This design was run with a modified .lib file in place of the original IHP SG13G2 PDK's. Gate delays, capacitances and power were changed (see the excerpt below), so these are not the results of the original IHP SG13G2. The PDK's .lef, .gds and wire RC files are unchanged.

$ cat config.mk
export PLATFORM = ihp-sg13g2
export DESIGN_NAME = bitserial_mac_unit_p_flat
export DESIGN_NICKNAME = d
export VERILOG_FILES = /design/src/rtl/bitserial_mac_unit_p_if.sv /design/src/rtl/bitserial_mac_unit_p.sv /design/src/flat_wrapper.sv
export SDC_FILE = /design/constraint.sdc
export NUM_CORES = 1
export LEC_CHECK = 0
export ABC_AREA = 1
export BUFFER_PORTS_ARGS = -buffer_cell sg13g2_buf_4
export CORE_UTILIZATION = 45
export CTS_BUF_LIST = sg13g2_buf_8
export CTS_CLUSTER_DIAMETER = 50
export DETAILED_ROUTE_END_ITERATION = 7
export LIB_FILES = /design/modified/sg13g2_stdcell_typ_1p20V_25C.lib
export PLACE_DENSITY = 0.71
export RECOVER_POWER = 100
export SETUP_SLACK_MARGIN = 0.5
export SLEW_MARGIN = 20
export SYNTH_ARGS = -nofsm -noshare
export SYNTH_HDL_FRONTEND = slang
export SYNTH_SLANG_ARGS = --single-unit
$ cat constraint.sdc
create_clock -name clk -period 1.6 [get_ports clk]
set_input_delay 0.24 -clock clk [delete_from_list [all_inputs] [get_ports clk]]
set_output_delay 0.24 -clock clk [all_outputs]
set_load 0.01 [all_outputs]
$ cat src/rtl/bitserial_mac_unit_p_if.sv
// bitserial_mac_unit_p_if: operand handshake and result bus of the bit-serial MAC.
interface bitserial_mac_unit_p_if #(
    parameter int A_W   = 8,
    parameter int W_W   = 8,
    parameter int ACC_W = 20
);
    logic                        in_valid;
    logic                        in_ready;
    logic signed [A_W-1:0]       act;
    logic        [W_W-1:0]       wgt;
    logic        [1:0]           prec;
    logic                        acc_clr;
    logic                        busy;
    logic signed [A_W+W_W-1:0]   product;
    logic                        prod_valid;
    logic signed [ACC_W-1:0]     acc_out;
    logic                        acc_valid;
    logic                        sat_flag;

    modport master (
        output in_valid, act, wgt, prec, acc_clr,
        input  in_ready, busy, product, prod_valid, acc_out, acc_valid, sat_flag
    );

    modport slave (
        input  in_valid, act, wgt, prec, acc_clr,
        output in_ready, busy, product, prod_valid, acc_out, acc_valid, sat_flag
    );
endinterface

$ cat src/rtl/bitserial_mac_unit_p.sv
// bitserial_mac_unit_p: bit-serial signed MAC, one weight bit per cycle, LSB first.
// Define MAC_SAT_EN for a saturating accumulator with a sticky sat_flag.
module bitserial_mac_unit_p #(
    parameter int A_W   = 8,
    parameter int W_W   = 8,
    parameter int ACC_W = 20
) (
    input  logic                   clk,
    input  logic                   rstn,
    input  logic                   en,
    bitserial_mac_unit_p_if.slave  bus
);
    localparam int P_W = A_W + W_W;
    localparam int C_W = $clog2(W_W);
    localparam logic [1:0] S_IDLE    = 2'd0;
    localparam logic [1:0] S_COMPUTE = 2'd1;
    localparam logic [1:0] S_ACCUM   = 2'd2;

    logic [1:0]              state;
    logic signed [A_W-1:0]   act_q;
    logic [W_W-1:0]          wgt_q;
    logic [C_W-1:0]          last_q;
    logic [C_W-1:0]          cnt;
    logic [C_W-1:0]          last_in;
    logic                    clr_q;
    logic signed [P_W-1:0]   psum;
    logic signed [P_W-1:0]   term;
    logic signed [P_W-1:0]   psum_nxt;
    logic signed [P_W-1:0]   product_q;
    logic                    prod_valid_q;
    logic                    acc_valid_q;
    logic signed [ACC_W-1:0] acc_q;
    logic signed [ACC_W-1:0] base;
    logic signed [ACC_W-1:0] prod_ext;
    logic signed [ACC_W-1:0] sum;
    logic signed [ACC_W-1:0] acc_nxt;
    logic                    accept;

    assign accept = en && state == S_IDLE && bus.in_valid;

    always_comb begin
        last_in  = bus.prec == 2'b01 ? C_W'(W_W/2 - 1) :
                   bus.prec == 2'b10 ? C_W'(W_W/4 - 1) : C_W'(W_W - 1);
        term     = P_W'(act_q) <<< cnt;
        // the top weight bit carries negative weight in two's complement
        psum_nxt = !wgt_q[cnt]   ? psum :
                   cnt == last_q ? psum - term : psum + term;
        base     = clr_q ? '0 : acc_q;
        prod_ext = ACC_W'(product_q);
        sum      = base + prod_ext;
    end

`ifdef MAC_SAT_EN
    logic ovf;
    logic sat_q;

    always_comb begin
        ovf     = base[ACC_W-1] == prod_ext[ACC_W-1] && sum[ACC_W-1] != base[ACC_W-1];
        acc_nxt = !ovf ? sum :
                  base[ACC_W-1] ? {1'b1, {(ACC_W-1){1'b0}}} : {1'b0, {(ACC_W-1){1'b1}}};
    end

    always_ff @(posedge clk or negedge rstn) begin
        if (!rstn)
            sat_q <= 1'b0;
        else if (accept && bus.acc_clr)
            sat_q <= 1'b0;
        else if (en && state == S_ACCUM && ovf)
            sat_q <= 1'b1;
    end

    assign bus.sat_flag = sat_q;
`else
    assign acc_nxt      = sum;
    assign bus.sat_flag = 1'b0;
`endif

    always_ff @(posedge clk or negedge rstn) begin
        if (!rstn) begin
            state        <= S_IDLE;
            act_q        <= '0;
            wgt_q        <= '0;
            last_q       <= '0;
            clr_q        <= 1'b0;
            cnt          <= '0;
            psum         <= '0;
            product_q    <= '0;
            prod_valid_q <= 1'b0;
            acc_q        <= '0;
            acc_valid_q  <= 1'b0;
        end else if (en) begin
            prod_valid_q <= 1'b0;
            acc_valid_q  <= 1'b0;
            if (state == S_IDLE) begin
                if (bus.in_valid) begin
                    act_q  <= bus.act;
                    wgt_q  <= bus.wgt;
                    last_q <= last_in;
                    clr_q  <= bus.acc_clr;
                    cnt    <= '0;
                    psum   <= '0;
                    state  <= S_COMPUTE;
                end
            end else if (state == S_COMPUTE) begin
                if (cnt == last_q) begin
                    product_q    <= psum_nxt;
                    prod_valid_q <= 1'b1;
                    state        <= S_ACCUM;
                end else begin
                    psum <= psum_nxt;
                    cnt  <= cnt + 1'b1;
                end
            end else begin
                acc_q       <= acc_nxt;
                acc_valid_q <= 1'b1;
                state       <= S_IDLE;
            end
        end
    end

    assign bus.in_ready   = state == S_IDLE;
    assign bus.busy       = state == S_COMPUTE || state == S_ACCUM;
    assign bus.product    = product_q;
    assign bus.prod_valid = prod_valid_q;
    assign bus.acc_out    = acc_q;
    assign bus.acc_valid  = acc_valid_q;
endmodule

$ cat src/flat_wrapper.sv
// flat-port wrapper written by rule: the top's interface ports become plain ports
module bitserial_mac_unit_p_flat 
#(
    parameter int A_W   = 8,
    parameter int W_W   = 8,
    parameter int ACC_W = 20
)
  (clk, rstn, en, bus_in_valid, bus_act, bus_wgt, bus_prec, bus_acc_clr, bus_in_ready, bus_busy, bus_product, bus_prod_valid, bus_acc_out, bus_acc_valid, bus_sat_flag);
  bitserial_mac_unit_p_if #(.A_W(A_W), .W_W(W_W), .ACC_W(ACC_W)) bus_i ();
  input  logic clk;
  input  logic rstn;
  input  logic en;
  input wire logic [$bits(bus_i.in_valid)-1:0] bus_in_valid;
  input wire logic [$bits(bus_i.act)-1:0] bus_act;
  input wire logic [$bits(bus_i.wgt)-1:0] bus_wgt;
  input wire logic [$bits(bus_i.prec)-1:0] bus_prec;
  input wire logic [$bits(bus_i.acc_clr)-1:0] bus_acc_clr;
  output wire logic [$bits(bus_i.in_ready)-1:0] bus_in_ready;
  output wire logic [$bits(bus_i.busy)-1:0] bus_busy;
  output wire logic [$bits(bus_i.product)-1:0] bus_product;
  output wire logic [$bits(bus_i.prod_valid)-1:0] bus_prod_valid;
  output wire logic [$bits(bus_i.acc_out)-1:0] bus_acc_out;
  output wire logic [$bits(bus_i.acc_valid)-1:0] bus_acc_valid;
  output wire logic [$bits(bus_i.sat_flag)-1:0] bus_sat_flag;
  assign bus_i.in_valid = bus_in_valid;
  assign bus_i.act = bus_act;
  assign bus_i.wgt = bus_wgt;
  assign bus_i.prec = bus_prec;
  assign bus_i.acc_clr = bus_acc_clr;
  assign bus_in_ready = bus_i.in_ready;
  assign bus_busy = bus_i.busy;
  assign bus_product = bus_i.product;
  assign bus_prod_valid = bus_i.prod_valid;
  assign bus_acc_out = bus_i.acc_out;
  assign bus_acc_valid = bus_i.acc_valid;
  assign bus_sat_flag = bus_i.sat_flag;
  bitserial_mac_unit_p #(.A_W(A_W), .W_W(W_W), .ACC_W(ACC_W)) u_core (.clk(clk), .rstn(rstn), .en(en), .bus(bus_i));
endmodule
$ cat ihp-sg13g2_excerpts/config.mk
# Some lines of ihp-sg13g2/config.mk
# The design's config.mk overrides what is set with ?=.
export DONT_USE_CELLS += \
sg13g2_lgcp_1 \
sg13g2_sighold \
sg13g2_slgcp_1 \
sg13g2_dfrbp_2
export MIN_ROUTING_LAYER    ?= Metal2
export MAX_ROUTING_LAYER    ?= Metal5
$ cat ihp-sg13g2_excerpts/tech.lef
# Some lines of ihp-sg13g2/lef/sg13g2_tech.lef
LAYER Metal1
  TYPE ROUTING ;
  DIRECTION HORIZONTAL ;
  PITCH 0.42 ;
  WIDTH 0.16 ;
END Metal1
LAYER Metal2
  TYPE ROUTING ;
  DIRECTION VERTICAL ;
  PITCH 0.48 ;
  WIDTH 0.20 ;
END Metal2
LAYER Metal3
  TYPE ROUTING ;
  DIRECTION HORIZONTAL ;
  PITCH 0.42 ;
  WIDTH 0.20 ;
END Metal3
LAYER Metal4
  TYPE ROUTING ;
  DIRECTION VERTICAL ;
  PITCH 0.48 ;
  WIDTH 0.20 ;
END Metal4
LAYER Metal5
  TYPE ROUTING ;
  DIRECTION HORIZONTAL ;
  PITCH 0.42 ;
  WIDTH 0.20 ;
END Metal5
# Some lines of ihp-sg13g2/lef/sg13g2_stdcell.lef
SITE CoreSite
  CLASS CORE ;
  SIZE 0.48 BY 3.78 ;
END CoreSite
$ cat ihp-sg13g2_excerpts/setRC.tcl
# Some lines of ihp-sg13g2/setRC.tcl
# kohm/um and pF/um, for estimates until the routed wires are extracted.
set_layer_rc -layer Metal2 -resistance 2.53519E-03 -capacitance 1.69121E-04
set_layer_rc -layer Metal3 -resistance 1.54329E-03 -capacitance 1.82832E-04
set_layer_rc -layer Metal4 -resistance 6.31424E-04 -capacitance 1.66454E-04
set_layer_rc -layer Metal5 -resistance 6.84051E-04 -capacitance 8.57431E-05
set_wire_rc -signal -resistance 2.07259E-03 -capacitance 1.73072E-04
set_wire_rc -clock -resistance 2.48603E-03 -capacitance 1.44812E-04
$ cat ihp-sg13g2_excerpts/modified/cells.lib
/* modified .lib (not the original values) */
/* An excerpt, not the whole library; the values are the modified ones that the flow read. Cells:
   for some kinds of gate, the type with the most total area after synthesis (run 1). It also covers
   part of the worst setup path after synthesis (run 1). Delay tables are given for some arcs of
   that path, cut to the rows and columns near its slews and loads. Of an arc's conditions, only
   those that set its delay on the path are kept. Further tables are examples, with their first few
   index points only. Other cells, attributes and tables are omitted. */
/* /design/modified/sg13g2_stdcell_typ_1p20V_25C.lib (modified) */
library (sg13g2_stdcell_typ_1p20V_25C) {
  delay_model : table_lookup;
  capacitive_load_unit (1,pf);
  leakage_power_unit : "1pW";
  time_unit : "1ns";
  voltage_unit : "1V";
  nom_voltage : 1.2;
  power_lut_template (POWER_7x7ds1) {
    variable_1 : input_transition_time;
    variable_2 : total_output_net_capacitance;
  }
  lu_table_template (TIMING_DELAY_7x7ds1) {
    variable_1 : input_net_transition;
    variable_2 : total_output_net_capacitance;
  }
  power_lut_template (passive_POWER_7x1ds1) {
    variable_1 : input_transition_time;
  }
  cell (sg13g2_a21oi_1) {
    area : 9.072;
    cell_leakage_power : 66.3967;
    pin (Y) {
      direction : "output";
      function : "!((A1*A2)+B1)";
      internal_power () {
        related_pin : "B1";
        rise_power (POWER_7x7ds1) {
          index_1 ("0.0186, 0.0966");
          index_2 ("0.001, 0.0234");
          values ( \
            "0.00171973, 0.00206285", \
            "0.00167415, 0.00187201" \
          );
        }
      }
    }
    pin (A1) {
      direction : "input";
      capacitance : 0.00364684;
    }
    pin (A2) {
      direction : "input";
      capacitance : 0.00368988;
    }
    pin (B1) {
      direction : "input";
      capacitance : 0.00348273;
    }
  }
  cell (sg13g2_a21oi_2) {
    area : 14.5152;
    pin (Y) {
      direction : "output";
      function : "!((A1*A2)+B1)";
      timing () {
        related_pin : "B1";
        timing_sense : negative_unate;
        timing_type : combinational;
        when : "(A1 * !A2)";
        cell_fall (TIMING_DELAY_7x7ds1) {
          index_1 ("0.0186, 0.0966, 0.174");
          index_2 ("0.001, 0.0468");
          values ( \
            "0.0114231, 0.0421286", \
            "0.0224936, 0.0683932", \
            "0.0283825, 0.0879977" \
          );
        }
      }
    }
    pin (A1) {
      direction : "input";
      capacitance : 0.00703378;
    }
    pin (A2) {
      direction : "input";
      capacitance : 0.00735714;
    }
    pin (B1) {
      direction : "input";
      capacitance : 0.00682453;
    }
  }
  cell (sg13g2_and2_2) {
    area : 10.8864;
    pin (X) {
      direction : "output";
      function : "(A*B)";
      timing () {
        related_pin : "A";
        timing_sense : positive_unate;
        timing_type : combinational;
        cell_rise (TIMING_DELAY_7x7ds1) {
          index_1 ("0.0186, 0.0966, 0.174");
          index_2 ("0.001, 0.0468");
          values ( \
            "0.0787975, 0.153511", \
            "0.113704, 0.189226", \
            "0.138688, 0.216037" \
          );
        }
      }
    }
    pin (A) {
      direction : "input";
      capacitance : 0.00309714;
    }
    pin (B) {
      direction : "input";
      capacitance : 0.00311493;
    }
  }
  cell (sg13g2_and3_1) {
    area : 12.7008;
    cell_leakage_power : 123.196;
    pin (X) {
      direction : "output";
      function : "(A*B*C)";
    }
    pin (A) {
      direction : "input";
      capacitance : 0.00309358;
    }
    pin (B) {
      direction : "input";
      capacitance : 0.00306758;
    }
    pin (C) {
      direction : "input";
      capacitance : 0.00307743;
    }
  }
  cell (sg13g2_buf_1) {
    area : 7.2576;
    cell_leakage_power : 62.8807;
    pin (X) {
      direction : "output";
      function : "A";
    }
    pin (A) {
      direction : "input";
      capacitance : 0.00314611;
    }
  }
  cell (sg13g2_buf_16) {
    area : 45.36;
    pin (X) {
      direction : "output";
      function : "A";
      timing () {
        related_pin : "A";
        timing_sense : positive_unate;
        timing_type : combinational;
        cell_rise (TIMING_DELAY_7x7ds1) {
          index_1 ("0.0186, 0.0966");
          index_2 ("0.001, 0.3744, 0.624");
          values ( \
            "0.0565293, 0.131241, 0.175743", \
            "0.0945461, 0.170464, 0.214871" \
          );
        }
      }
    }
    pin (A) {
      direction : "input";
      capacitance : 0.0236994;
    }
  }
  cell (sg13g2_dfrbpq_1) {
    area : 48.9888;
    cell_leakage_power : 367.572;
    pin (Q) {
      direction : "output";
      function : "IQ";
      timing () {
        related_pin : "CLK";
        timing_sense : non_unate;
        timing_type : rising_edge;
        cell_rise (TIMING_DELAY_7x7ds1) {
          index_1 ("0.0186, 0.0966");
          index_2 ("0.001, 0.0234, 0.039, 0.0648");
          values ( \
            "0.115671, 0.163951, 0.196005, 0.249189", \
            "0.143473, 0.192179, 0.224319, 0.277238" \
          );
        }
      }
    }
    pin (CLK) {
      direction : "input";
      capacitance : 0.00307434;
      internal_power () {
        rise_power (passive_POWER_7x1ds1) {
          index_1 ("0.0186, 0.0966, 0.174");
          values ( \
            "0.00706995, 0.00682272, 0.00683962" \
          );
        }
      }
    }
    pin (D) {
      direction : "input";
      capacitance : 0.00157578;
    }
    pin (RESET_B) {
      direction : "input";
      capacitance : 0.00564619;
    }
    ff (IQ,IQN) {
      clear : "RESET_B'";
      clocked_on : "CLK";
      next_state : "D";
    }
  }
  cell (sg13g2_inv_1) {
    area : 5.4432;
    cell_leakage_power : 68.0435;
    pin (Y) {
      direction : "output";
      function : "!(A)";
    }
    pin (A) {
      direction : "input";
      capacitance : 0.00298215;
    }
  }
  cell (sg13g2_inv_2) {
    area : 7.2576;
    pin (Y) {
      direction : "output";
      function : "!(A)";
      timing () {
        related_pin : "A";
        timing_sense : negative_unate;
        timing_type : combinational;
        cell_rise (TIMING_DELAY_7x7ds1) {
          index_1 ("0.0186, 0.0966");
          index_2 ("0.001, 0.0468");
          values ( \
            "0.0103714, 0.0488952", \
            "0.0195248, 0.0734953" \
          );
        }
      }
    }
    pin (A) {
      direction : "input";
      capacitance : 0.00590188;
    }
  }
  cell (sg13g2_mux2_1) {
    area : 18.144;
    cell_leakage_power : 268.51;
    pin (X) {
      direction : "output";
      function : "(!S*A0)+(S*A1)";
      timing () {
        related_pin : "A0";
        timing_sense : positive_unate;
        timing_type : combinational;
        cell_rise (TIMING_DELAY_7x7ds1) {
          index_1 ("0.0186, 0.0966, 0.174");
          index_2 ("0.001, 0.0234, 0.039");
          values ( \
            "0.0676534, 0.128128, 0.16614", \
            "0.0980647, 0.158824, 0.196918", \
            "0.118759, 0.180283, 0.2185" \
          );
        }
      }
    }
    pin (A0) {
      direction : "input";
      capacitance : 0.00294738;
    }
    pin (A1) {
      direction : "input";
      capacitance : 0.00305769;
    }
    pin (S) {
      direction : "input";
      capacitance : 0.00535333;
    }
  }
  cell (sg13g2_nand2_1) {
    area : 7.2576;
    cell_leakage_power : 47.1224;
    pin (Y) {
      direction : "output";
      function : "!(A*B)";
    }
    pin (A) {
      direction : "input";
      capacitance : 0.00363627;
    }
    pin (B) {
      direction : "input";
      capacitance : 0.00375243;
    }
  }
  cell (sg13g2_nand2_2) {
    area : 10.8864;
    pin (Y) {
      direction : "output";
      function : "!(A*B)";
      timing () {
        related_pin : "B";
        timing_sense : negative_unate;
        timing_type : combinational;
        cell_fall (TIMING_DELAY_7x7ds1) {
          index_1 ("0.0186, 0.0966, 0.174");
          index_2 ("0.001, 0.0468, 0.078");
          values ( \
            "0.0251548, 0.0998887, 0.149758", \
            "0.0430166, 0.127615, 0.178021", \
            "0.0530447, 0.151277, 0.203967" \
          );
        }
      }
    }
    pin (A) {
      direction : "input";
      capacitance : 0.00704544;
    }
    pin (B) {
      direction : "input";
      capacitance : 0.00719854;
    }
  }
  cell (sg13g2_nor2_1) {
    area : 7.2576;
    cell_leakage_power : 86.2404;
    pin (Y) {
      direction : "output";
      function : "!(A+B)";
      internal_power () {
        related_pin : "B";
        rise_power (POWER_7x7ds1) {
          index_1 ("0.0186, 0.0966, 0.174");
          index_2 ("0.001, 0.0234, 0.039");
          values ( \
            "0.00180351, 0.00214083, 0.00214286", \
            "0.00173615, 0.00193633, 0.001965", \
            "0.00186057, 0.00191847, 0.00193384" \
          );
        }
      }
    }
    pin (A) {
      direction : "input";
      capacitance : 0.00319271;
    }
    pin (B) {
      direction : "input";
      capacitance : 0.00306501;
    }
  }
  cell (sg13g2_nor2b_2) {
    area : 12.7008;
    pin (Y) {
      direction : "output";
      function : "!(A+!B_N)";
      timing () {
        related_pin : "A";
        timing_sense : negative_unate;
        timing_type : combinational;
        cell_fall (TIMING_DELAY_7x7ds1) {
          index_1 ("0.0186, 0.0966");
          index_2 ("0.001, 0.0468");
          values ( \
            "0.0152397, 0.057921", \
            "0.0298646, 0.0930331" \
          );
        }
      }
    }
    pin (A) {
      direction : "input";
      capacitance : 0.00595523;
    }
    pin (B_N) {
      direction : "input";
      capacitance : 0.00281449;
    }
  }
  cell (sg13g2_o21ai_1) {
    area : 9.072;
    cell_leakage_power : 107.644;
    pin (Y) {
      direction : "output";
      function : "!((A1+A2)*B1)";
      timing () {
        related_pin : "A1";
        timing_sense : negative_unate;
        timing_type : combinational;
        cell_rise (TIMING_DELAY_7x7ds1) {
          index_1 ("0.0186, 0.0966, 0.174");
          index_2 ("0.001, 0.0234, 0.039");
          values ( \
            "0.0494627, 0.165484, 0.244928", \
            "0.0705577, 0.189464, 0.269117", \
            "0.0842742, 0.209986, 0.289931" \
          );
        }
      }
    }
    pin (A1) {
      direction : "input";
      capacitance : 0.00465274;
    }
    pin (A2) {
      direction : "input";
      capacitance : 0.00461003;
    }
    pin (B1) {
      direction : "input";
      capacitance : 0.00442929;
    }
  }
  cell (sg13g2_tielo) {
    area : 7.2576;
    cell_leakage_power : 49.7493;
    pin (L_LO) {
      direction : "output";
      function : "0";
    }
  }
  cell (sg13g2_xnor2_1) {
    area : 14.5152;
    cell_leakage_power : 173.343;
    pin (Y) {
      direction : "output";
      function : "!(A^B)";
      timing () {
        related_pin : "B";
        timing_sense : positive_unate;
        timing_type : combinational;
        when : "A";
        cell_fall (TIMING_DELAY_7x7ds1) {
          index_1 ("0.0186, 0.0966, 0.174");
          index_2 ("0.001, 0.0234");
          values ( \
            "0.0410057, 0.0930183", \
            "0.0592561, 0.112644", \
            "0.0711064, 0.125154" \
          );
        }
      }
    }
    pin (A) {
      direction : "input";
      capacitance : 0.00640884;
    }
    pin (B) {
      direction : "input";
      capacitance : 0.00580067;
    }
  }
}
The following results are with the modified .lib, not the original.
==> Use of the excerpt's cells after synthesis (run 1) <==
{ "synth_cells_by_type": {"columns": ["lib_cell", "count", "total_area_um2"], "rows": [
  ["dfrbpq_1", 79, 3870.1],
  ["nor2_1", 114, 827.4],
  ["a21oi_1", 91, 825.6],
  ["xnor2_1", 48, 696.7],
  ["mux2_1", 29, 526.2],
  ["inv_1", 88, 479.0],
  ["nand2_1", 45, 326.6],
  ["a21oi_2", 21, 304.8],
  ["buf_1", 16, 116.1],
  ["o21ai_1", 11, 99.8],
  ["buf_16", 2, 90.7],
  ["nand2_2", 8, 87.1],
  ["and3_1", 4, 50.8],
  ["nor2b_2", 4, 50.8],
  ["inv_2", 4, 29.0],
  ["and2_2", 2, 21.8],
  ["tielo", 1, 7.3],
  ["other types (17)", 100, 1158.7],
  ["total", 667, 9568.5]
]} }

==> Slew, load and delay along the worst setup path after synthesis (run 1) <==
Ideal clock, no wire load.
{ "synth_path_start": {"kind": "register to register", "launch_clock_arrival_ns": 0.0000} }
{ "synth_arcs": {"columns": ["lib_cell", "arc", "edge_in_out", "in_slew_ns", "output_load_pF", "arc_delay_ns"], "rows": [
  ["dfrbpq_1", "CLK -> Q", "rise -> rise", 0.0000, 0.0241, 0.1586],
  ["buf_16", "A -> X", "rise -> rise", 0.0784, 0.0906, 0.1038],
  ["buf_16", "A -> X", "rise -> rise", 0.0390, 0.0400, 0.0743],
  ["nor2b_2", "A -> Y", "rise -> fall", 0.0251, 0.0034, 0.0188],
  ["a21oi_1", "B1 -> Y", "fall -> rise", 0.0179, 0.0030, 0.0320],
  ["inv_1", "A -> Y", "rise -> fall", 0.0302, 0.0066, 0.0214],
  ["a21oi_1", "A2 -> Y", "fall -> rise", 0.0167, 0.0064, 0.0490],
  ["a21o_1", "A1 -> X", "rise -> rise", 0.0454, 0.0140, 0.0764],
  ["nand2_2", "B -> Y", "rise -> fall", 0.0402, 0.0093, 0.0442],
  ["nor2_2", "B -> Y", "fall -> rise", 0.0375, 0.0062, 0.0401],
  ["and2_2", "A -> X", "rise -> rise", 0.0357, 0.0139, 0.1076],
  ["nand2_2", "A -> Y", "rise -> fall", 0.0453, 0.0058, 0.0346],
  ["[5 not listed]", null, null, null, null, null],
  ["nor2b_1", "B_N -> Y", "rise -> rise", 0.0719, 0.0064, 0.0962],
  ["a21o_1", "A1 -> X", "rise -> rise", 0.0546, 0.0070, 0.0663],
  ["a21oi_2", "B1 -> Y", "rise -> fall", 0.0252, 0.0116, 0.0198],
  ["inv_2", "A -> Y", "fall -> rise", 0.0325, 0.0072, 0.0176],
  ["nand2_2", "A -> Y", "rise -> fall", 0.0143, 0.0071, 0.0299],
  ["a21oi_2", "A1 -> Y", "fall -> rise", 0.0279, 0.0068, 0.0358],
  ["nor2_1", "B -> Y", "rise -> fall", 0.0317, 0.0058, 0.0285],
  ["inv_2", "A -> Y", "fall -> rise", 0.0261, 0.0075, 0.0169],
  ["nand2_2", "B -> Y", "rise -> fall", 0.0140, 0.0116, 0.0412],
  ["xnor2_1", "B -> Y", "fall -> fall", 0.0387, 0.0037, 0.0520],
  ["a21oi_1", "A1 -> Y", "fall -> rise", 0.0251, 0.0030, 0.0348],
  ["inv_1", "A -> Y", "rise -> fall", 0.0318, 0.0016, 0.0143]
]} }
{ "synth_path_end": {"t_arrival_ns": 1.4602, "required_ns": 1.5160, "path_slack_ns": 0.0558} }

The following results are with the modified .lib, not the original.
==> impl_metrics.tcl, run 1 <==
set metrics [dict create \
    die_area_sq_um 32700 \
    cts.htree.levels 4 \
    max_cap_violations 0 \
    layout.nets 877 \
    synthTopCellsByArea "dfrbpq_1 (40%), nor2_1 (8.6%), a21oi_1 (8.6%), xnor2_1 (7.3%), mux2_1 (5.5%)" \
    worstPathRequired_ns 1.78 \
    fp.dieW_um 181 \
    critPathArrivalTime_ns 1.89 \
    clock-sinks 79 \
    grt_pass1_vias 4847 \
    drive_gt1_frac 0.225 \
    grt_max_degree 17 \
    whs_ns 0.124 \
    track_usage 0.0769 \
    layout_setup_ws_ns -0.106 \
    use_metal4 0.00109 \
    crit_top_cell "nand2_2" \
    rsz0062_at_grt "true" \
    die_h_um 181 \
    fin_crit_sh 1.07 \
    num_rows 38 \
    relSlewSlack 0.854 \
    drc 0 \
    ys.flop_type "dfrbpq_1" \
    wl_metal3_um 7780 \
    nFillCells 1157 \
    busiest_layer "Metal2" \
    grt_pass1_wl_um 30000 \
    path_class "flop to flop" \
    clk_pin_slew_ns 0.03 \
    vias_per_cell 5.57 \
    fmax_ghz 0.586 \
    ys_ff_latch 79 \
    syn-cell-area_sq_um 9570 \
    coreArea_sq_um 20900 \
    numCtsBuffers 17 \
    syn_to_final_growth_pct 24.9 \
    min_period_ns 1.71 \
    cpLargestDelayFamily "simple AND/OR/NAND/NOR gates" \
    place_congestion 0.503 \
    synth_cell_types 34 \
    drv_fanout 1 \
    startpoint_type "flop" \
    dr.pass1.iters 4 \
    cpPeakStageDelay_ns 0.16 \
    antenna_found_initial 0 \
    mostFrequentLayoutCells "buf_1 (115), inv_1 (90), nor2_1 (89)" \
    crit_path_top_delay_cell "dfrbpq_2" \
    overflow 0 \
    slew_viol_final 0 \
    num_vias 4816 \
    cts_tree "built" \
    drt_iter0_markers 267 \
    cts.path.max_buffers 2 \
    yosysSeqAreaShare 0.404 \
    postRouteAntennaNets 0 \
    cp_num_buf_inv 6 \
    final_util 0.572 \
    grt_use_metal3 0.120 \
    cp_max_fo 8 \
    hp-class "input pin to flop" \
    critPathCaptureType "flop" \
    nWellTaps 0 \
    wl_metal2_um 9840 \
    root_buffer "buf_8" \
    wire_per_inst_um 21.1 \
    antenna_cells 0 \
    final_common_cell "buf_1" \
    final-setup-viol-count 12 \
    violations "fanout limit, setup timing" \
    finalWirelength_um 18300 \
    start_util 0.458 \
    avgSynthCellArea_sq_um 14.3 \
    yosys_warnings 1 \
    clk_latency_ns 0.26 \
    io_pins 64 \
    hold_violations 0 \
    dp_hpwl_um 14400 \
    syn_nets 690 \
    yosys.area.top_type_share 0.404 \
    status "complete, but fails checks" \
    synth_top_area_cell "dfrbpq_1" \
    worst_clock_skew_ns 0.00850 \
    worst_pin_slew_ns 0.365 \
    metal2_usage 0.195 \
    portBuffers 62 \
    postSynthCellCount 667 \
    metal4_length_um 649 \
]
## repair_timing
item                                    4_1_cts  5_1_grt
setup buffers                                28       15
endpoints found under the setup margin       54       49
hold buffers                                  0        0
endpoints found under the hold margin         0        0
pin swaps                                    22       12
resized for setup                            42       27
## final timing paths
| check | from | endpoint | slack, ns | cells past startpoint |
|---|---|---|---|---|
| hold reg to reg | u_core.psum[2]$_DFFE_PN0P_ | u_core.psum[2]$_DFFE_PN0P_ | 0.21 | 2 |
| max in group asynchronous | rstn | u_core.bus.product[11]$_DFFE_PN0P_ | 0.70 | 3 |
| hold / removal | bus_acc_clr | u_core.clr_q$_DFFE_PN0P_ | 0.12 | 3 |
| min in group asynchronous | rstn | u_core.psum[4]$_DFFE_PN0P_ | 0.31 | 1 |
| setup / recovery | u_core.cnt[0]$_DFFE_PN0P_ | u_core.psum[15]$_DFFE_PN0P_ | -0.11 | 29 |
| setup reg to reg | u_core.cnt[0]$_DFFE_PN0P_ | u_core.psum[15]$_DFFE_PN0P_ | -0.11 | 29 |
## sequential cells by signal (all words and copies together), names as in the netlist
register and flops:
u_core.bus.acc_out 20, u_core.bus.product 16, u_core.psum 16, u_core.act_q 8, u_core.wgt_q 8, u_core.cnt 3, u_core.last_q 3, u_core.state 2
u_core.bus.acc_valid 1, u_core.bus.prod_valid 1, u_core.clr_q 1
## Yosys cell counts, types with 7 or more instances
master	number
xor2_1	20
xnor2_1	48
nor2_1	114
mux2_1	29
nor2_2	7
nand2b_1	8
nand2_1	45
a21oi_1	91
nand3_1	12
a22oi_1	18
nand2_2	8
buf_1	16
dfrbpq_1	79
a21oi_2	21
inv_1	88
nor2b_1	13
o21ai_1	11
## logic make-up (layout without fill, tap and decap cells)
family	after synthesis	after routing	share of synthesized area
XOR/XNOR	68	68	0.103
buffers and inverters	120	317	0.0895
multiplexers	29	29	0.0550
AND/OR/NAND/NOR	224	224	0.191
other	1	1	0.000758
flip-flops	79	79	0.404
AO/OA/AOI/OAI	146	146	0.156
## area by class of cell
cell class,count,area (sq um),area share
clock buffers,17,401,0.0336
repair buffers,194,1930,0.161
flip-flops and latches,79,3880,0.325
tie cells,1,7.26,0.000607
clock inverters,12,65.3,0.00547
multi-input cells,467,5110,0.428
inverters,94,559,0.0468
## per-stage QoR
stage | setup slack, ns | instance area (sq um) | setup TNS, ns | instances
final | -0.106 | 12000 | -0.682 | 864
after global routing | -0.255 | 12000 | -2.93 | 864
after CTS | -0.0882 | 11800 | -0.449 | 849
after detailed placement | -0.0895 | 11000 | -0.398 | 792
after global placement | -0.0577 | 11000 | -0.170 | 791
after floorplan | 0.102 | 9760 | 0 | 667
## per-layer routing
metal / part of all wire / vias up
Metal5: 0 / -
Metal2: 0.54 / 2119
Metal3: 0.43 / 111
Metal1: - / 2586
Metal4: 0.036 / 0
## tightest hold or removal path: stages
cell	delay (ns)
buf_4	0.06
nor2_1	0.05
a21oi_1	0.02
Power of run 1 is left out: the tool's default activity adds up to more than one toggle a clock period on the data nets, which glitch-free logic cannot reach.
==> inputs of run 2 (changes only) <==
Settings changed: SKIP_CTS_REPAIR_TIMING from default to 1.
The following results are with the modified .lib, not the original.
==> run 2 against run 1 <==
Against the previous run:
- the flow still finishes with violations (fanout limit, setup timing)
- clock skew is essentially flat
- register-to-register slack got worse by 0.02 ns
- die area unchanged
- core utilization shrank 0.55 points
- first-iteration DRC count down 9.7%
- global-route usage shrank 0.17 points
- maximum frequency shrank 1.2%
- final cell count decreased by 1.5%
- final area fell by 0.96%
- wire length is 1.5% lower
- clock-buffer cell count unchanged
==> impl_metrics.tcl, run 2 (synthesis results as in run 1) <==
set metrics [dict create \
    status "complete, but fails checks" \
    violations "fanout limit, setup timing" \
    path_class "flop to flop" \
    numCtsBuffers 17 \
    die_h_um 181 \
    mostFrequentLayoutCells "buf_1 (104), nor2_1 (91), inv_1 (91)" \
    worst_pin_slew_ns 0.357 \
    min_period_ns 1.73 \
    startpoint_type "flop" \
    drive_gt1_frac 0.222 \
    min_from "bus_acc_clr" \
    hold_violations 0 \
    max_cap_violations 0 \
    syn_to_final_growth_pct 23.7 \
    antenna_cells 0 \
    drc 0 \
    portBuffers 62 \
    nWellTaps 0 \
    metal4_length_um 527 \
    place_congestion 0.503 \
    coreArea_sq_um 20900 \
    final_common_cell "buf_1" \
    hp-class "input pin to flop" \
    finalWirelength_um 18000 \
    vias_per_cell 5.57 \
    dp_hpwl_um 14400 \
    slew_viol_final 0 \
    grt_max_degree 17 \
    track_usage 0.0752 \
    placedCellCount 792 \
    cp_max_fo 8 \
    wl_metal3_um 7660 \
    critPathArrivalTime_ns 1.91 \
    worst_clock_skew_ns 0.00863 \
    cts.htree.levels 4 \
    dr.pass1.iters 5 \
    cpPeakStageDelay_ns 0.17 \
    drt_iter0_markers 241 \
    finalNonFillerCells 851 \
    largest_register_ffs 20 \
    r2r_start "u_core.cnt[0]$_DFFE_PN0P_" \
    clk_pin_slew_ns 0.03 \
    wl_metal2_um 9800 \
    crit_path_top_delay_cell "dfrbpq_2" \
    wire_per_inst_um 21.1 \
    final-setup-viol-count 12 \
    die_area_sq_um 32700 \
    relSlewSlack 0.858 \
    fin_crit_sh 1.08 \
    layout_setup_ws_ns -0.127 \
    root_buffer "buf_8" \
    overflow 0 \
    antenna_found_initial 0 \
    drv_fanout 1 \
    cts_tree "built" \
    crit_start "u_core.cnt[0]$_DFFE_PN0P_" \
    num_rows 38 \
    grt_pass1_wl_um 29300 \
    start_util 0.458 \
    clock-sinks 79 \
    io_pins 64 \
    critPathCaptureType "flop" \
    layout.nets 864 \
    crit_top_cell "nand2_2" \
    clk_latency_ns 0.26 \
    rsz0062_at_grt "true" \
    postRouteAntennaNets 0 \
    num_vias 4743 \
    fp.dieW_um 181 \
    grt_pass1_vias 4754 \
    cts.path.max_buffers 2 \
    worstPathRequired_ns 1.78 \
    fmax_ghz 0.579 \
]
==> run 2: cell types whose count changed in the layout (fill, tap and decap cells not counted), sizes merged <==
cell and delta:
buf -13
==> run 2: through the flow <==
step	utilization	hold WS [ns]	instance area, sq um	setup slack [ns]	setup TNS, ns
3_5_place_dp	0.525	0.206	11000	-0.0895	-0.398
2_1_floorplan	-	0.196	9760	0.102	0
5_1_grt	0.567	0.101	11800	-0.274	-2.83
4_1_cts	0.547	0.0946	11400	-0.106	-0.654
3_3_place_gp	0.525	0.203	11000	-0.0577	-0.170
6_report	0.567	0.125	11800	-0.127	-0.937
==> run 2: worst paths after layout <==
kind	end	slack (ns)	cells past startpoint
max	u_core.psum[15]$_DFFE_PN0P_	-0.13	29
min reg2reg	u_core.psum[2]$_DFFE_PN0P_	0.21	2
max in group asynchronous	u_core.bus.product[11]$_DFFE_PN0P_	0.71	3
min	u_core.clr_q$_DFFE_PN0P_	0.13	3
max reg2reg	u_core.psum[15]$_DFFE_PN0P_	-0.13	29
min in group asynchronous	u_core.psum[4]$_DFFE_PN0P_	0.30	1
==> run 2: cell type report <==
type	instances	area, sq um
fillers	1162	9050
multi-input cells	467	5110
flip-flops and latches	79	3880
repair buffers	181	1820
inverters	94	557
clock buffers	17	401
clock inverters	12	65.3
tie cells	1	7.26
==> run 2: worst max-delay path, delay by kind of cell (launching register included) <==
family,cells,cell delay (ns)
DFF,1,0.17
xor gates and xnor gates,2,0.11
and+or+nand+nor,16,0.86
buffers and inverters,6,0.26
AOI/OAI and AO/OA,5,0.24
==> run 2: per-layer routing <==
| layer | share of wire | global-route usage | up-vias |
|---|---|---|---|
| Metal1 | - | - | 2569 |
| Metal2 | 0.55 | 0.189 | 2066 |
| Metal3 | 0.43 | 0.119 | 108 |
| Metal4 | 0.029 | 0.000957 | 0 |
| Metal5 | 0 | 0 | - |
Power of run 2 is left out for the same reason.
